==> src/rtl/mult_arbiter.sv <==
// mult_arbiter
// Round-robin arbiter and sequencer that shares one sequential multiplier
// among N_REQ requesters. Only one operand pair is in flight at a time. A
// watchdog aborts a transaction whose multiplier never reports completion.
//
// Ports
//   clk_in, rst_in      clock (rising edge), asynchronous active-high reset
//   req_valid/x/y       per-requester operand-valid and packed operands
//   req_ready           one-hot accept strobe (combinational, IDLE only)
//   mul_start/x/y       start pulse and latched operands to the multiplier
//   mul_done/product    completion pulse and result from the multiplier
//   rsp_valid           one-hot, one-cycle response strobe
//   rsp_product/err     result (0 with err=1 on timeout), held until next response
//   busy, grant_id      not-idle flag, index of current/last grant
module mult_arbiter #(
  parameter int N_REQ   = 4,
  parameter int WIDTH   = 4,
  parameter int TIMEOUT = 15
) (
  input  logic                     clk_in,
  input  logic                     rst_in,
  input  logic [N_REQ-1:0]         req_valid,
  input  logic [N_REQ*WIDTH-1:0]   req_x,
  input  logic [N_REQ*WIDTH-1:0]   req_y,
  output logic [N_REQ-1:0]         req_ready,
  output logic                     mul_start,
  output logic [WIDTH-1:0]         mul_x,
  output logic [WIDTH-1:0]         mul_y,
  input  logic                     mul_done,
  input  logic [2*WIDTH-1:0]       mul_product,
  output logic [N_REQ-1:0]         rsp_valid,
  output logic [2*WIDTH-1:0]       rsp_product,
  output logic                     rsp_err,
  output logic                     busy,
  output logic [$clog2(N_REQ)-1:0] grant_id
);

  localparam int GW = $clog2(N_REQ);

  typedef enum logic [1:0] {S_IDLE, S_ISSUE, S_WAIT, S_RESP} state_t;

  state_t             state_q, state_d;
  logic [GW-1:0]      rr_ptr_q, rr_ptr_d;
  logic [GW-1:0]      grant_id_q, grant_id_d;
  logic [WIDTH-1:0]   mul_x_q, mul_x_d;
  logic [WIDTH-1:0]   mul_y_q, mul_y_d;
  logic               mul_start_q, mul_start_d;
  logic [7:0]         cnt_q, cnt_d;
  logic [7:0]         cnt_inc;
  logic [N_REQ-1:0]   rsp_valid_q, rsp_valid_d;
  logic [2*WIDTH-1:0] rsp_product_q, rsp_product_d;
  logic               rsp_err_q, rsp_err_d;
  logic               busy_q, busy_d;

  // Round-robin search: first valid requester at or above rr_ptr, wrapping.
  logic          found;
  logic [GW-1:0] win;
  logic [GW-1:0] cand;

  always_comb begin
    // NOTE: every combinational output gets a default before any branch so
    // no path leaves it unassigned; otherwise synthesis infers a latch.
    found = 1'b0;
    win   = '0;
    cand  = '0;
    for (int i = 0; i < N_REQ; i++) begin
      cand = GW'((int'(rr_ptr_q) + i) % N_REQ);
      if (!found && req_valid[cand]) begin
        found = 1'b1;
        win   = cand;
      end
    end
  end

  assign cnt_inc = cnt_q + 8'd1;

  always_comb begin
    state_d       = state_q;
    rr_ptr_d      = rr_ptr_q;
    grant_id_d    = grant_id_q;
    mul_x_d       = mul_x_q;
    mul_y_d       = mul_y_q;
    mul_start_d   = 1'b0;
    cnt_d         = cnt_q;
    rsp_valid_d   = '0;
    rsp_product_d = rsp_product_q;
    rsp_err_d     = rsp_err_q;
    req_ready     = '0;

    case (state_q)
      S_IDLE: begin
        // Held low during reset so the accept strobe matches the reset state.
        if (found && !rst_in) begin
          req_ready[win] = 1'b1;
          mul_x_d        = req_x[int'(win)*WIDTH +: WIDTH];
          mul_y_d        = req_y[int'(win)*WIDTH +: WIDTH];
          grant_id_d     = win;
          mul_start_d    = 1'b1;   // registered: high during ISSUE
          state_d        = S_ISSUE;
        end
      end
      S_ISSUE: begin
        cnt_d   = '0;
        state_d = S_WAIT;
      end
      S_WAIT: begin
        // Completion has priority over the watchdog in the same cycle.
        if (mul_done) begin
          rsp_product_d           = mul_product;
          rsp_err_d               = 1'b0;
          rsp_valid_d[grant_id_q] = 1'b1;
          state_d                 = S_RESP;
        end else begin
          cnt_d = cnt_inc;
          if (cnt_inc == 8'(TIMEOUT)) begin
            rsp_product_d           = '0;
            rsp_err_d               = 1'b1;
            rsp_valid_d[grant_id_q] = 1'b1;
            state_d                 = S_RESP;
          end
        end
      end
      S_RESP: begin
        rr_ptr_d = (grant_id_q == GW'(N_REQ - 1)) ? '0 : grant_id_q + 1'b1;
        state_d  = S_IDLE;
      end
      default: state_d = S_IDLE;
    endcase

    busy_d = (state_d != S_IDLE);
  end

  // NOTE: sequential state uses non-blocking assignments so every flop samples
  // the pre-edge values regardless of statement order.
  always_ff @(posedge clk_in or posedge rst_in) begin
    if (rst_in) begin
      state_q       <= S_IDLE;
      rr_ptr_q      <= '0;
      grant_id_q    <= '0;
      mul_x_q       <= '0;
      mul_y_q       <= '0;
      mul_start_q   <= 1'b0;
      cnt_q         <= '0;
      rsp_valid_q   <= '0;
      rsp_product_q <= '0;
      rsp_err_q     <= 1'b0;
      busy_q        <= 1'b0;
    end else begin
      state_q       <= state_d;
      rr_ptr_q      <= rr_ptr_d;
      grant_id_q    <= grant_id_d;
      mul_x_q       <= mul_x_d;
      mul_y_q       <= mul_y_d;
      mul_start_q   <= mul_start_d;
      cnt_q         <= cnt_d;
      rsp_valid_q   <= rsp_valid_d;
      rsp_product_q <= rsp_product_d;
      rsp_err_q     <= rsp_err_d;
      busy_q        <= busy_d;
    end
  end

  assign mul_start   = mul_start_q;
  assign mul_x       = mul_x_q;
  assign mul_y       = mul_y_q;
  assign rsp_valid   = rsp_valid_q;
  assign rsp_product = rsp_product_q;
  assign rsp_err     = rsp_err_q;
  assign busy        = busy_q;
  assign grant_id    = grant_id_q;

endmodule

==> config.mk <==
export PLATFORM = asap7
export DESIGN_NAME = mult_arbiter
export DESIGN_NICKNAME = d
export VERILOG_FILES = /design/src/rtl/mult_arbiter.sv
export SDC_FILE = /design/constraint.sdc
export NUM_CORES = 1
export LEC_CHECK = 0
export BUFFER_PORTS_ARGS = -buffer_cell BUFx2_ASAP7_75t_R
export CAP_MARGIN = 10
export CORE_ASPECT_RATIO = 0.75
export CORE_MARGIN = 1.5
export CORE_UTILIZATION = 57
export CORNER = WC
export DETAILED_ROUTE_END_ITERATION = 12
export HOLD_SLACK_MARGIN = 6.0
export PLACE_DENSITY_LB_ADDON = 0.1
export SKIP_CTS_REPAIR_TIMING = 1
export SLEW_MARGIN = 20
export SYNTH_ARGS = -nofsm -noshare
export SYNTH_HDL_FRONTEND = slang
export SYNTH_SLANG_ARGS = --single-unit
==> constraint.sdc <==
# times in ps, capacitances in fF
create_clock -name clk_in -period 830 [get_ports clk_in]
set_input_delay 41.5 -clock clk_in [delete_from_list [all_inputs] [get_ports clk_in]]
set_output_delay 41.5 -clock clk_in [all_outputs]
set_load 5 [all_outputs]
==> impl_metrics.py <==
metrics = {
    "clocking": {
        "cts_sinks": 37,
        "cts_tree": "done",
        "path_clk_slew_ps": 58,
        "clkLatencyLatePin_ps": 81,
        "cts_inserted_buffers": 5,
        "clockRootBuffer": "BUFx2",
        "h-tree-depth": 2,
        "clockBufferDepth": 2,
    },
    "finish": {
        "antennaDiodeCount": 0,
        "nets": 408,
        "drive_above_1_share": 0.398,
        "area_growth_pct": 25.6,
    },
    "die": {
        "die_w_um": 11.8,
        "die_h_um": 9.59,
        "rows": 23,
        "pin_count": 76,
        "fp.coreArea_um2": 54.3,
        "start_util": 0.608,
        "dieArea_um2": 113,
    },
    "worst_setup_path": {
        "crit_path_start_kind": "flip-flop",
        "crit_type": "reg2out",
        "worstPathArrival_ps": 556,
        "end_kind": "output port",
        "regToRegStartpoint": "state_q[0]",
        "crit_path_top_delay_cell": "DFFASRHQNx1",
        "slowest_delay_ps": 185,
        "cp_cell_sequence": "AND3x1, NAND2x2, INVx3, AND3x1, BUFx2",
        "crit_path_start": "state_q[0]",
        "cpMostUsedCell": "AND3x1",
        "cp_max_fo": 24,
        "required_ps": 789,
    },
    "routing": {
        "vias": 2899,
        "routed_wirelength_um": 741,
        "drc": 0,
        "dr.pass1.iters": 3,
        "antenna_left": 0,
        "avgViaCountPerCell": 7.11,
        "drt-initial-drc-count": 61,
        "wl_per_cell_um": 1.82,
    },
    "logic_synthesis": {
        "synth.distinct_cells": 29,
        "synth_top_area_frac": 0.425,
        "ys_ff_latch": 37,
        "syn_area_um2": 33.0,
        "synthCells": 249,
        "yosysTopAreaCell": "DFFASRHQNx1",
        "yosysSeqAreaShare": 0.425,
        "syn_area_per_cell_um2": 0.133,
        "synthTopCellsByArea": "DFFASRHQNx1 (42%), OA211x2 (9.2%), AO21x1 (7.7%)",
        "synth_warnings": 1,
    },
    "power_and_ir_drop": {
        "switching_share": 0.455,
        "irDropWorstVdd_mv": 2.72,
        "seq_power_share": 0.330,
        "p_per_area_nw_per_um2": 5060,
        "p_clk_frac": 0.101,
        "netSwitchingPower_mw": 0.0955,
        "combPwrFrac": 0.569,
        "p_leak_nw": 407,
        "internal_power_mw": 0.114,
    },
    "outcome": {
        "status": "finished clean",
    },
    "sta": {
        "finalSetupTns_ps": 0,
        "rsz0062_at_grt": "no",
        "hold_viol": 0,
        "finClkSkew_ps": 9.19,
        "worst_slew_pin_slew_ps": 212,
        "period_share": 0.719,
        "setup_viol": 0,
        "fin_ws_ps": 233,
        "slew_headroom": 0.336,
        "drv_slew": 0,
        "post-route-min-period_ps": 597,
        "clock.fmax_ghz": 1.67,
    },
    "placement": {
        "pre_cts_ws_ps": 338,
        "portBuffers": 75,
        "dp_hpwl_um": 586,
        "routabilityCongestion": 0.528,
    },
    "global_routing": {
        "grt_use_total": 0.0765,
        "grt_max_degree": 34,
        "grt_pass1_vias": 2490,
        "grt_pass1_wl_um": 1130,
        "overflow": 0,
    },
    "flow_run": {
        "drv_cap": 0,
    },
    "hold_path": {
        "min_from": "req_y[13]",
        "hold_path_class": "in2reg",
    },
}
worst max-delay path, delay by kind of cell, from the launching register on:
family | cells | cell delay [ps]
flip-flops | 1 | 185
AND/OR/NAND/NOR | 3 | 185
buffers and inverters | 2 | 98
cells by family after synthesis:
group,share of synthesized area
flip-flops,0.425
AO/OA/AOI/OAI,0.267
XOR/XNOR,0.00971
AND/OR/NAND/NOR,0.197
other,0.00132
buffers and inverters,0.101
final timing paths:
path / cells after the start / slack (ps) / to
min in group asynchronous: 5 / 37 / rsp_product[3]
worst max register to register: 5 / 338 / mul_x[1]
worst min register to register: 2 / 100 / rsp_product[7]
max in group asynchronous: 5 / 683 / rr_ptr_q[1]
worst max-delay path: 5 / 233 / req_ready[2]
worst min-delay path: 3 / 19 / mul_y[1]
area by class of cell:
type	count	area, um2
well taps	46	1.34
clock buffers	5	0.365
tie cells	37	1.62
multi-input cells	151	15.6
clock inverters	3	0.262
fillers	296	12.8
flip-flops and latches	37	14.0
inverters	42	1.88
repair buffers	87	6.34
sequential cells by signal (all words and copies together), names as in the netlist:
name         flops
cnt_q            8
rsp_product      8
mul_x            4
mul_y            4
rsp_valid        4
grant_id         2
rr_ptr_q         2
state_q          2
busy             1
mul_start        1
rsp_err          1
synthesized netlist by cell type:
cell,n
AOI21x1,2
AND2x2,7
AO221x1,3
AOI221x1,2
AND4x1,11
NAND2x1,7
OA211x2,26
OR2x6,1
DFFASRHQNx1,37
BUFx6f,1
NAND2x2,1
AO22x1,2
BUFx3,5
OR3x1,6
XOR2x2,2
TIEHIx1,1
INVx3,1
BUFx2,12
AO32x1,4
OA222x2,2
AND5x1,1
OR4x1,9
AO21x1,29
NOR2x1,2
OAI21x1,5
AND3x1,21
OA21x2,5
INVx1,41
OR2x2,3
cells in the final DEF, fill, tap and decap left out, drive strengths merged, types with 7 or more instances in the layout:
cell / synthesis / routed
BUF: 18 / 92
INV: 42 / 45
DFFASRHQN: 37 / 37
TIEHI: 1 / 37
AO21: 29 / 29
OA211: 26 / 26
AND3: 21 / 21
AND4: 11 / 11
OR4: 9 / 9
NAND2: 8 / 8
AND2: 7 / 7
per-stage QoR:
stage	instances	utilization	hold WS, ps	power, mW	area, um2
floorplan	285	-	62.0	0.170	34.6
global placement	389	0.737	53.7	0.188	40.1
detailed placement	389	0.737	53.4	0.189	40.1
CTS	397	0.749	-44.7	0.209	40.7
global route	408	0.764	15.7	0.218	41.5
finish	408	0.764	18.7	0.210	41.5
power groups by stage:
| stage | clock (mW) | sequential, mW | combinational (mW) |
|---|---|---|---|
| final | 0.0211 | 0.0692 | 0.119 |
| after global routing | 0.0230 | 0.0702 | 0.124 |
| after CTS | 0.0212 | 0.0693 | 0.119 |
| after detailed placement | 0 | 0.0705 | 0.118 |
| after global placement | 0 | 0.0703 | 0.118 |
| after floorplan | 0 | 0.0659 | 0.104 |
per-layer routing:
metal / global-route usage / up-vias / routed length (um)
M1: - / 1074 / -
M3: 0.138 / 258 / 324
M5: 0.0335 / 2 / 66
M4: 0.0246 / 71 / 93
M2: 0.181 / 1494 / 256
M6: 0 / 0 / 0
M7: 0 / - / 0
Note: power is estimated with default switching activity, not from simulation.
